[src/rtl/uart_word_sender_if.sv]
// Host/transmitter signal bundle for uart_word_sender.
// The slave modport is the sequencer; the master modport drives the host and UART sides.
interface uart_word_sender_if;
  localparam int unsigned WORD_W = 16;
  localparam int unsigned BYTE_W = 8;

  logic [WORD_W-1:0] word_in;
  logic              send;
  logic              TX_BUSY;
  logic [BYTE_W-1:0] Tx_DATA;
  logic              Tx_WR;
  logic              TX_EN;
  logic              ready;
  logic              busy;
  logic              done;
  logic              tx_error;

  modport master (
    output word_in, send, TX_BUSY,
    input  Tx_DATA, Tx_WR, TX_EN, ready, busy, done, tx_error
  );

  modport slave (
    input  word_in, send, TX_BUSY,
    output Tx_DATA, Tx_WR, TX_EN, ready, busy, done, tx_error
  );
endinterface

[src/rtl/uart_word_sender.sv]
// Splits a 16-bit word into two UART byte writes (high byte first), paced by the
// transmitter busy flag, with a one-word pending buffer and a sticky ack-timeout flag.
module uart_word_sender #(
  parameter int unsigned GAP_CYCLES   = 4,
  parameter int unsigned BUSY_TIMEOUT = 16
) (
  input logic               clk,
  input logic               reset,
  uart_word_sender_if.slave bus
);
  localparam int unsigned WORD_W      = 16;
  localparam int unsigned BYTE_W      = 8;
  localparam int unsigned TMO_W       = $clog2(BUSY_TIMEOUT + 1);
  localparam int unsigned GAP_W       = (GAP_CYCLES < 1) ? 1 : $clog2(GAP_CYCLES + 1);
  // The low byte returns through IDLE, which costs one cycle of the gap.
  localparam int unsigned GAP_LAST_HI = GAP_CYCLES;
  localparam int unsigned GAP_LAST_LO = (GAP_CYCLES == 0) ? 0 : GAP_CYCLES - 1;

  typedef enum logic [2:0] {
    S_IDLE      = 3'd0,
    S_WRITE     = 3'd1,
    S_WAIT_ACK  = 3'd2,
    S_WAIT_DONE = 3'd3,
    S_GAP       = 3'd4
  } state_t;

  state_t            state, state_nxt;
  logic [WORD_W-1:0] buf_q;
  logic [WORD_W-1:0] active_q, active_nxt;
  logic              valid_q, valid_nxt;
  logic              sel_lo_q, sel_lo_nxt;
  logic [TMO_W-1:0]  tmo_q, tmo_nxt;
  logic [GAP_W-1:0]  gap_q, gap_nxt;
  logic [GAP_W-1:0]  gap_last_c;
  logic              accept_c, pop_c, timeout_c, done_c;

  logic [BYTE_W-1:0] data_q, data_nxt;
  logic              wr_q, en_q, ready_q, busy_q, done_q, err_q, err_nxt;

  assign accept_c   = bus.send && ready_q;
  assign gap_last_c = sel_lo_q ? GAP_W'(GAP_LAST_LO) : GAP_W'(GAP_LAST_HI);

  // State and datapath registers
  always_ff @(posedge clk) begin
    if (!reset) begin
      state    <= S_IDLE;
      buf_q    <= '0;
      active_q <= '0;
      valid_q  <= 1'b0;
      sel_lo_q <= 1'b0;
      tmo_q    <= '0;
      gap_q    <= '0;
      data_q   <= '0;
      wr_q     <= 1'b0;
      en_q     <= 1'b0;
      ready_q  <= 1'b1;
      busy_q   <= 1'b0;
      done_q   <= 1'b0;
      err_q    <= 1'b0;
    end else begin
      state    <= state_nxt;
      active_q <= active_nxt;
      valid_q  <= valid_nxt;
      sel_lo_q <= sel_lo_nxt;
      tmo_q    <= tmo_nxt;
      gap_q    <= gap_nxt;
      if (accept_c) buf_q <= bus.word_in;
      data_q   <= data_nxt;
      wr_q     <= (state_nxt == S_WRITE);
      en_q     <= 1'b1;
      ready_q  <= !valid_nxt;
      busy_q   <= (state_nxt != S_IDLE);
      done_q   <= done_c;
      err_q    <= err_nxt;
    end
  end

  // Next-state logic
  always_comb begin
    state_nxt  = state;
    active_nxt = active_q;
    sel_lo_nxt = sel_lo_q;
    tmo_nxt    = tmo_q;
    gap_nxt    = gap_q;
    pop_c      = 1'b0;
    timeout_c  = 1'b0;
    done_c     = 1'b0;
    case (state)
      S_IDLE: begin
        if (valid_q && !bus.TX_BUSY) begin
          pop_c      = 1'b1;
          active_nxt = buf_q;
          sel_lo_nxt = 1'b0;
          state_nxt  = S_WRITE;
        end
      end
      S_WRITE: begin
        tmo_nxt   = '0;
        state_nxt = S_WAIT_ACK;
      end
      S_WAIT_ACK: begin
        if (bus.TX_BUSY) begin
          state_nxt = S_WAIT_DONE;
        end else begin
          tmo_nxt = tmo_q + TMO_W'(1);
          if (tmo_nxt == TMO_W'(BUSY_TIMEOUT)) begin
            timeout_c = 1'b1;
            state_nxt = S_IDLE;
          end
        end
      end
      S_WAIT_DONE: begin
        if (!bus.TX_BUSY) begin
          gap_nxt   = '0;
          done_c    = sel_lo_q;
          state_nxt = S_GAP;
        end
      end
      S_GAP: begin
        if (gap_q == gap_last_c) begin
          if (!sel_lo_q) begin
            sel_lo_nxt = 1'b1;
            state_nxt  = S_WRITE;
          end else begin
            state_nxt = S_IDLE;
          end
        end else begin
          gap_nxt = gap_q + GAP_W'(1);
        end
      end
      default: state_nxt = S_IDLE;
    endcase
  end

  // Buffer, error flag and transmit byte updates
  always_comb begin
    valid_nxt = valid_q;
    err_nxt   = err_q;
    data_nxt  = data_q;
    if (pop_c)     valid_nxt = 1'b0;
    if (accept_c) begin
      valid_nxt = 1'b1;
      err_nxt   = 1'b0;
    end
    if (timeout_c) err_nxt = 1'b1;
    if (state_nxt == S_WRITE)
      data_nxt = sel_lo_nxt ? active_nxt[BYTE_W-1:0] : active_nxt[WORD_W-1:BYTE_W];
  end

  assign bus.Tx_DATA  = data_q;
  assign bus.Tx_WR    = wr_q;
  assign bus.TX_EN    = en_q;
  assign bus.ready    = ready_q;
  assign bus.busy     = busy_q;
  assign bus.done     = done_q;
  assign bus.tx_error = err_q;
endmodule
[src/flat_wrapper.sv]
// flat-port wrapper written by rule: the top's interface ports become plain ports
module uart_word_sender_flat 
#(
  parameter int unsigned GAP_CYCLES   = 4,
  parameter int unsigned BUSY_TIMEOUT = 16
)
  (clk, reset, bus_word_in, bus_send, bus_TX_BUSY, bus_Tx_DATA, bus_Tx_WR, bus_TX_EN, bus_ready, bus_busy, bus_done, bus_tx_error);
  uart_word_sender_if bus_i ();
  input logic clk;
  input logic reset;
  input wire logic [$bits(bus_i.word_in)-1:0] bus_word_in;
  input wire logic [$bits(bus_i.send)-1:0] bus_send;
  input wire logic [$bits(bus_i.TX_BUSY)-1:0] bus_TX_BUSY;
  output wire logic [$bits(bus_i.Tx_DATA)-1:0] bus_Tx_DATA;
  output wire logic [$bits(bus_i.Tx_WR)-1:0] bus_Tx_WR;
  output wire logic [$bits(bus_i.TX_EN)-1:0] bus_TX_EN;
  output wire logic [$bits(bus_i.ready)-1:0] bus_ready;
  output wire logic [$bits(bus_i.busy)-1:0] bus_busy;
  output wire logic [$bits(bus_i.done)-1:0] bus_done;
  output wire logic [$bits(bus_i.tx_error)-1:0] bus_tx_error;
  assign bus_i.word_in = bus_word_in;
  assign bus_i.send = bus_send;
  assign bus_i.TX_BUSY = bus_TX_BUSY;
  assign bus_Tx_DATA = bus_i.Tx_DATA;
  assign bus_Tx_WR = bus_i.Tx_WR;
  assign bus_TX_EN = bus_i.TX_EN;
  assign bus_ready = bus_i.ready;
  assign bus_busy = bus_i.busy;
  assign bus_done = bus_i.done;
  assign bus_tx_error = bus_i.tx_error;
  uart_word_sender #(.GAP_CYCLES(GAP_CYCLES), .BUSY_TIMEOUT(BUSY_TIMEOUT)) u_core (.clk(clk), .reset(reset), .bus(bus_i));
endmodule
[config.mk]
export PLATFORM = ihp-sg13g2
export DESIGN_NAME = uart_word_sender_flat
export DESIGN_NICKNAME = d
export VERILOG_FILES = /design/src/rtl/uart_word_sender_if.sv /design/src/rtl/uart_word_sender.sv /design/src/flat_wrapper.sv
export SDC_FILE = /design/constraint.sdc
export NUM_CORES = 1
export LEC_CHECK = 0
export BUFFER_PORTS_ARGS = -buffer_cell sg13g2_buf_2
export CELL_PAD_IN_SITES_DETAIL_PLACEMENT = 1
export CELL_PAD_IN_SITES_GLOBAL_PLACEMENT = 2
export CORE_AREA = 20 20 134 137
export CTS_BUF_LIST = sg13g2_buf_8
export CTS_CLUSTER_DIAMETER = 100
export DETAILED_ROUTE_END_ITERATION = 8
export DIE_AREA = 0 0 154 157
export GPL_TIMING_DRIVEN = 0
export PLACE_DENSITY = 0.9
export SLEW_MARGIN = 20
export SYNTH_ARGS = -nofsm -noshare
export SYNTH_HDL_FRONTEND = slang
export SYNTH_SLANG_ARGS = --single-unit
[constraint.sdc]
create_clock -name clk -period 1.59 [get_ports clk]
set_clock_uncertainty 0.1 [all_clocks]
set_input_delay 0.0795 -clock clk [delete_from_list [all_inputs] [get_ports clk]]
set_output_delay 0.0795 -clock clk [all_outputs]
set_load 0.01 [all_outputs]
==> metrics.yaml, run 1 <==
timing:
  maxSlewHeadroom_pct: 86.3
  hold_viol: 0
  setup_violations: 0
  fin_crit_ns: 1.48
  worstMarginPinSlew_ns: 0.344
  slew_violations: 0
  period_share_pct: 93.2
  hold_slack_ns: 0.118
  max_freq_mhz: 675
  fanout_violations: 1
  rsz0062_at_grt: "no"
detailed_routing:
  wl_mm: 10.2
  top_layer: "Metal4"
  drc_errors: 0
  metal3_length_mm: 4.42
  routedWlPerCell_um: 23.0
  metal4_length_um: 90
  num_vias: 2312
  ant_nets: 0
  drt_pass1_iterations: 4
  metal2_length_mm: 5.72
  dr.first_iter.drc_count: 106
  routed_via_density: 5.20
setup_path:
  crit_path_frequent_cell: "buf_4"
  cp_num_buf_inv: 6
  reg2reg_setup_slack_ns: 0.11
  crit_path_max_fanout: 8
  cp_top_family: "buffers and inverters"
  crit_type: "reg2reg"
  crit_path_cell_trace: "buf_4 > buf_4 > nor2_2 > and3_1 > buf_8 > buf_4 > o21ai_1 > buf_4 > buf_4 > or2_1 > o21ai_1"
  slowest_delay_ns: 0.17
  crit_required_ns: 1.59
  slowest_stage: "dfrbpq_1"
  arrival_ns: 1.48
  endpoint_kind: "flip-flop"
  start_kind: "flip-flop"
power_and_ir_drop:
  swShare_pct: 16.3
  intPower_uw: 2950
  power_frac_comb_pct: 6.1
  power_switching_uw: 575
  clkPwrFrac_pct: 34.9
  peakVddDrop_v: 0.00538
  powerDensity_nw_per_um2: 526
  leakage_uw: 0.384
  seq_power_share_pct: 59.0
die:
  io_pins: 34
  nWellTaps: 0
  die_w_um: 154
  dieArea_um2: 24200
  num_rows: 30
  die_y_um: 157
  start_util_pct: 39.1
  core_um2: 12900
clock_tree:
  cts_inserted_buffers: 17
  cts_tree: "built"
  clk_latency_ns: 0.23
  cts_buffer_depth: 2
  path_clk_slew_ns: 0.03
  htreeDepth: 4
  cts.sinks: 59
  cts_root_buffer: "buf_8"
yosys:
  ys_types: 30
  synth_area_um2: 5050
  synth_seq_cells: 59
  synth.area.top_cells: "dfrbpq_1, nand2_1, a21oi_1"
  synth.top_cell.area_share_pct: 57.3
  syn_area_per_cell_um2: 17.1
  synth_warnings: 1
  synth-seq-area-share_pct: 57.3
  postSynthCellCount: 295
  yosysTopAreaCell: "dfrbpq_1"
cells_and_area:
  stdcell_area_um2: 6700
  final_cell_mix: "dfrbpq_1, tiehi, nand2_1, buf_2, a21oi_1"
  area_growth_pct: 32.8
  diodes: 0
  multi_input_area_um2: 1880
  n_fill_cell: 882
  drive_above_1_share_pct: 15.7
  fin_nets: 462
  final-seq-area_um2: 2890
placement:
  gp_congestion: 0.504
  placed_area_um2: 5880
  port_buffers: 32
  dp_hpwl_mm: 7.54
global_route:
  grt_usage_pct: 6.25
  antenna_found_initial: 0
  grt_pass1_wl_mm: 16.3
  grt_max_degree: 17
  grt_pass1_vias: 2550
  globalRoute.totalOverflow: 0
flow_run:
  max_cap_violations: 0
worst_hold_path:
  hold_path_class: "in2reg"
run_status:
  status: "complete, but fails checks"
  violations: "max-fanout violations"
final cells by class:
class	count	area share, %
clock buffer	17	5.98
inverter	13	1.06
tie	59	6.39
buffer	17	2.90
clock inverter	5	0.406
timing repair buffer	70	12.0
multi-input combinational	205	28.1
sequential	59	43.1
per-stage QoR:
stage                     worst slack (ns)  setup TNS (ns)  utilization, %  power (uW)  cells
after floorplan                      0.448               0               -        2200    353
after global placement               0.231               0            44.6        2250    385
after detailed placement            -0.254           -2.72            45.6        2270    402
after CTS                        0.0000219               0            51.5        3540    444
after global routing               0.00153               0            51.9        3640    445
final                                0.108               0            51.9        3520    445
registers in the layout, indices dropped and copies added (netlist names), 3 cells and up:
register / count
u_core.active_q: 16
u_core.buf_q: 16
u_core.bus.Tx_DATA: 8
u_core.gap_q: 3
u_core.state: 3
u_core.tmo_q: 5
power groups by stage:
stage | clock network (uW) | registers (uW) | logic, uW
after floorplan | 0 | 2090 | 111
after global routing | 1320 | 2080 | 242
after global placement | 0 | 2090 | 162
after CTS | 1260 | 2080 | 208
final | 1230 | 2080 | 216
after detailed placement | 0 | 2090 | 175
cells in the mapped netlist:
master and n:
tiehi 1, nand4_1 2, a21oi_1 29, o21ai_1 17, nand2_1 50, mux2_1 9
and3_1 3, nor3_1 4, buf_4 5, inv_1 13, nand3b_1 1, buf_2 1
nor3_2 1, and2_1 10, a22oi_1 4, nor2_2 2, nor2_1 20, a221oi_1 1
buf_8 2, nor4_2 1, nor2b_1 9, or2_1 11, dfrbpq_1 59, buf_1 9
or3_1 1, nand3_1 21, nor4_1 2, xnor2_1 1, nand2b_1 5, or2_2 1
per-layer routing:
metal,vias to the layer above,global-route usage (%)
Metal3,17,9.57
Metal4,0,0
Metal1,1273,-
Metal2,1022,16.3
Metal5,-,0
path summary, 6_finish.rpt:
path,start,to,depth (start not counted)
worst min-delay path,bus_send,u_core.buf_q[4],4
worst max register to register,u_core.state[2],u_core.bus.Tx_DATA[0],11
worst min register to register,u_core.bus.Tx_DATA[3],u_core.bus.Tx_DATA[3],2
worst max-delay path,u_core.state[2],u_core.bus.Tx_DATA[0],11
worst min-delay path, cell delays in order:
cell	delay, ns
buf_1	0.06
buf_1	0.15
nand3_1	0.07
a21oi_1	0.05
timing repair:
item,CTS,global route
resized for setup,8,9
hold buffers,19,0
pin swaps,1,2
setup endpoints to repair,20,10
hold endpoints to repair,18,0
setup buffers,1,1
cells by family after synthesis:
group	after synthesis	share of synthesized area, %
AO/OA/AOI/OAI	51	9.42
XOR/XNOR	1	0.288
buffers and inverters	30	5.25
flip-flops	59	57.3
multiplexers	9	3.24
other	1	0.144
AND/OR/NAND/NOR	144	24.4
(Power assumes the default switching activity.)
==> inputs of run 2 (changes only) <==
==> constraint.sdc (replaced) <==
create_clock -name clk -period 1.59 [get_ports clk]
set_clock_uncertainty 0.1 [all_clocks]
set_input_delay 0.159 -clock clk [delete_from_list [all_inputs] [get_ports clk]]
set_output_delay 0.159 -clock clk [all_outputs]
set_load 0.01 [all_outputs]
==> run 2 against run 1 <==
Net effect: the flow still finishes with violations (max-fanout violations); die area did not move; clock power barely moved; non-clock buffer count fell by 4; combinational power fell by 3%.
==> metrics.yaml, run 2 (same netlist as run 1, synthesis figures left out) <==
global_route:
  grt_usage_pct: 6.06
  globalRoute.totalOverflow: 0
  grt_pass1_vias: 2480
  antenna_found_initial: 0
  grt_pass1_wl_mm: 15.7
  grt_max_degree: 17
flow_run:
  max_cap_violations: 0
die:
  num_rows: 30
  start_util_pct: 39.1
  io_pins: 34
  dieArea_um2: 24200
  die_w_um: 154
  core_um2: 12900
  die_y_um: 157
  nWellTaps: 0
power_and_ir_drop:
  powerDensity_nw_per_um2: 530
  leakage_uw: 0.386
  intPower_uw: 2940
  peakVddDrop_v: 0.00525
  total_power_uw: 3520
  power_switching_uw: 576
  seq_power_share_pct: 59.0
  clkPwrFrac_pct: 35.0
  power_frac_comb_pct: 6.0
  swShare_pct: 16.4
placement:
  port_buffers: 32
  gp_congestion: 0.504
  dp_hpwl_mm: 7.54
setup_path:
  crit_path_max_fanout: 8
  crit_type: "reg2reg"
  endpoint_kind: "flip-flop"
  reg2reg_depth: 11
  crit_required_ns: 1.58
  arrival_ns: 1.47
  start_kind: "flip-flop"
detailed_routing:
  routedWlPerCell_um: 23.3
  ant_nets: 0
  num_vias: 2339
  wl_mm: 10.3
  drc_errors: 0
  drt_pass1_iterations: 4
  dr.first_iter.drc_count: 101
  routed_via_density: 5.30
timing:
  max_freq_mhz: 676
  maxSlewHeadroom_pct: 86.4
  worstMarginPinSlew_ns: 0.341
  setup_violations: 0
  period_share_pct: 93.1
  hold_viol: 0
  slew_violations: 0
  fin_crit_ns: 1.48
  fanout_violations: 1
  setup_tns_ns: 0
clock_tree:
  cts_root_buffer: "buf_8"
  htreeDepth: 4
  path_clk_slew_ns: 0.03
  cts_inserted_buffers: 17
  cts.sinks: 59
  cts_buffer_depth: 2
  clk_latency_ns: 0.23
  cts_tree: "built"
cells_and_area:
  drive_above_1_share_pct: 16.1
  area_growth_pct: 31.4
  final_cell_mix: "dfrbpq_1, tiehi, nand2_1, buf_2, a21oi_1"
  fin_nets: 458
  n_fill_cell: 892
  diodes: 0
worst_hold_path:
  whs_path_depth: 3
  hold_path_class: "in2reg"
run_status:
  violations: "max-fanout violations"
  status: "complete, but fails checks"
-- run 2: metal layers --
| layer | GRT usage [%] | wire length (um) |
|---|---|---|
| Metal5 | 0 | 0 |
| Metal4 | 0 | 167 |
| Metal3 | 9.47 | 4400 |
| Metal2 | 15.6 | 5700 |
-- run 2: final timing paths --
check | from | to | slack, ns
worst max-delay path | u_core.state[2] | u_core.bus.Tx_DATA[0] | 0.11
worst min-delay path | bus_word_in[5] | u_core.buf_q[5] | 0.02
worst max register to register | u_core.state[2] | u_core.bus.Tx_DATA[0] | 0.11
worst min register to register | u_core.bus.Tx_DATA[3] | u_core.bus.Tx_DATA[3] | 0.18
-- run 2: per-stage QoR --
step / hold slack (ns) / util [%] / setup WS, ns / std cells / cell area [um2]
3_3_place_gp: 0.158 / 44.6 / 0.231 / 385 / 5760
3_5_place_dp: 0.160 / 45.6 / -0.254 / 402 / 5880
6_report: 0.0190 / 51.4 / 0.110 / 441 / 6630
2_1_floorplan: 0.0912 / - / 0.448 / 353 / 5470
4_1_cts: 0.00144 / 49.5 / 0.0000219 / 428 / 6380
5_1_grt: -0.00235 / 51.4 / -0.0288 / 441 / 6630
-- run 2: final cells by class --
class,count,area (um2),share of cell area (%)
clock inverter,5,27.2,0.410
timing repair buffer,66,737,11.1
multi-input combinational,205,1880,28.4
sequential,59,2890,43.6
tie,59,428,6.46
buffer,17,194,2.93
clock buffer,17,401,6.05
inverter,13,70.8,1.07
-- run 2: power groups by stage --
stage	clock network, uW	registers [uW]	logic (uW)
after floorplan	0	2090	111
after global routing	1320	2080	236
final	1230	2080	210
after global placement	0	2090	162
after CTS	1260	2080	184
after detailed placement	0	2090	175
-- run 2: what timing repair did --
| item | 4_1_cts | 5_1_grt |
|---|---|---|
| setup buffers | 1 | 1 |
| setup endpoints to repair | 20 | 12 |
| endpoints found under the hold margin | 3 | 12 |
| hold buffers | 3 | 12 |
| gates resized for setup | 8 | 9 |
| pin swaps | 1 | 2 |
-- run 2: critical path, cell delays in order (launching register included) --
cell	delay, ns
dfrbpq_1	0.17
buf_4	0.08
buf_4	0.10
nor2_2	0.08
and3_1	0.15
buf_8	0.08
buf_4	0.10
buf_2	0.10
buf_2	0.13
nor2_1	0.06
or2_1	0.11
o21ai_1	0.09
==> inputs of run 3 (changes only) <==
--- a/config.mk
+++ b/config.mk
@@ -8,13 +8,13 @@
 export BUFFER_PORTS_ARGS = -buffer_cell sg13g2_buf_2
 export CELL_PAD_IN_SITES_DETAIL_PLACEMENT = 1
 export CELL_PAD_IN_SITES_GLOBAL_PLACEMENT = 2
-export CORE_AREA = 20 20 134 137
+export CORE_AREA = 20 20 140 143
 export CTS_BUF_LIST = sg13g2_buf_8
 export CTS_CLUSTER_DIAMETER = 100
 export DETAILED_ROUTE_END_ITERATION = 8
-export DIE_AREA = 0 0 154 157
+export DIE_AREA = 0 0 160 163
 export GPL_TIMING_DRIVEN = 0
-export PLACE_DENSITY = 0.9
+export PLACE_DENSITY = 0.86
 export SLEW_MARGIN = 20
 export SYNTH_ARGS = -nofsm -noshare
 export SYNTH_HDL_FRONTEND = slang
==> constraint.sdc (replaced) <==
create_clock -name clk -period 1.2 [get_ports clk]
set_clock_uncertainty 0.1 [all_clocks]
set_input_delay 0.12 -clock clk [delete_from_list [all_inputs] [get_ports clk]]
set_output_delay 0.12 -clock clk [all_outputs]
set_load 0.01 [all_outputs]
==> run 3 against run 2 <==
Net effect: the flow finishes with violations (max-fanout violations, negative setup slack); power is 34% higher; fmax up 19%; critical path type unchanged; non-clock buffer count up 33; largest power group unchanged; via count grew 6.4%; hold slack better by 0.043 ns; first-iteration DRC count is 4.0% lower; setup slack worse by 0.16 ns.
==> metrics.yaml, run 3 (same netlist as run 1, synthesis figures left out) <==
cells_and_area:
  mostFrequentLayoutCell: "tiehi"
  area_growth_pct: 39.2
  final_cell_mix: "tiehi, dfrbpq_1, buf_1, nand2_1, buf_2"
  drive_above_1_share_pct: 17.5
  diodes: 0
  n_fill_cell: 984
  fin_nets: 491
  fin_cells: 474
die:
  die_y_um: 163
  start_util_pct: 36.0
  dieArea_um2: 26100
  nWellTaps: 0
  num_rows: 31
  die_w_um: 160
  core_um2: 14000
  io_pins: 34
placement:
  dp_hpwl_mm: 7.44
  port_buffers: 32
  dp_slack_ns: -0.660
  gp_congestion: 0.480
  place_inst: 402
detailed_routing:
  drc_errors: 0
  num_vias: 2488
  ant_nets: 0
  wl_mm: 11.0
  drt_pass1_iterations: 4
  dr.first_iter.drc_count: 97
  routedWlPerCell_um: 23.1
  routed_via_density: 5.25
global_route:
  grt_max_degree: 17
  grt_usage_pct: 5.97
  antenna_found_initial: 0
  globalRoute.totalOverflow: 0
  grt_pass1_wl_mm: 17.2
  grt_pass1_vias: 2690
clock_tree:
  cts_buffer_depth: 2
  path_clk_slew_ns: 0.03
  cts_root_buffer: "buf_8"
  cts_tree: "built"
  cts.sinks: 59
  htreeDepth: 4
  clk_latency_ns: 0.22
  cts_inserted_buffers: 17
setup_path:
  arrival_ns: 1.24
  endpoint_kind: "flip-flop"
  crit_required_ns: 1.20
  reg2reg_to: "u_core.bus.Tx_DATA[4]"
  timing.rr.start: "u_core.state[0]"
  startpoint: "u_core.state[0]"
  crit_path_max_fanout: 7
  reg2reg_setup_slack_ns: -0.05
  start_kind: "flip-flop"
  crit_type: "reg2reg"
  reg2reg_depth: 8
timing:
  setup_slack_ns: -0.0459
  slew_violations: 0
  fanout_violations: 1
  rsz0062_at_grt: "yes"
  fin_crit_ns: 1.25
  setup_violations: 8
  max_freq_mhz: 803
  hold_viol: 0
  maxSlewHeadroom_pct: 91.3
  worstMarginPinSlew_ns: 0.218
  period_share_pct: 104
worst_hold_path:
  whs_path_depth: 4
  hold_path_class: "in2reg"
  hold_path_end: "u_core.gap_q[1]"
  hold_start: "reset"
power_and_ir_drop:
  powerDensity_nw_per_um2: 670
  leakage_uw: 0.428
  total_power_uw: 4710
  peakVddDrop_v: 0.00765
run_status:
  violations: "max-fanout violations, negative setup slack"
  status: "complete, but fails checks"
flow_run:
  max_cap_violations: 0
run 3: power breakdown:
part / internal (uW) / switching [uW]
registers: 2730 / 21.5
logic: 163 / 164
clock network: 1040 / 589
run 3: metal layers:
metal | routed length [um] | part of all wire [%] | track usage (%) | vias up
Metal1 | - | - | - | 1335
Metal2 | 6080 | 55 | 16.0 | 1120
Metal3 | 4760 | 43 | 8.82 | 33
Metal4 | 123 | 1.1 | 0 | 0
Metal5 | 0 | 0 | 0 | -
run 3: worst max-delay path by stage:
stage | end | slack, ns | cells after the start
after floorplan | u_core.bus.Tx_DATA[0] | 0.06 | 7
after global placement | u_core.bus.Tx_DATA[3] | -0.17 | 5
after detailed placement | u_core.bus.Tx_DATA[7] | -0.66 | 11
after CTS | u_core.bus.Tx_DATA[4] | -0.09 | 9
after global routing | u_core.bus.Tx_DATA[4] | -0.12 | 8
final | u_core.bus.Tx_DATA[4] | -0.05 | 8
run 3: final cells by class:
cell class,instances,area (um2),area share (%)
tie,59,428,6.10
clock buffer,17,401,5.71
inverter,13,72.6,1.03
multi-input combinational,205,1930,27.5
buffer,14,178,2.53
timing repair buffer,102,1090,15.5
sequential,59,2900,41.3
clock inverter,5,27.2,0.387
run 3: critical path, cell delays in order, from the launching register on:
cell      delay, ns
dfrbpq_2       0.20
nor2_2         0.09
and3_1         0.17
buf_8          0.09
o21ai_1        0.09
buf_4          0.10
buf_8          0.08
or2_1          0.12
o21ai_1        0.08
run 3: through the flow:
step / util (%) / area (um2) / TNS, ns / hold slack [ns]
after global placement: 41.1 / 5760 / -1.38 / 0.119
after CTS: 49.8 / 6970 / -0.650 / 0.0597
final: 50.1 / 7020 / -0.233 / 0.0622
after floorplan: - / 5470 / 0 / 0.0522
after global routing: 50.1 / 7020 / -0.875 / 0.0680
after detailed placement: 42.0 / 5880 / -15.25 / 0.120
run 3: timing repair:
action,CTS,global route
resized for setup,37,8
hold buffers,19,0
pin swaps,19,20
endpoints found under the setup margin,47,39
setup buffers,22,17
hold endpoints to repair,18,0
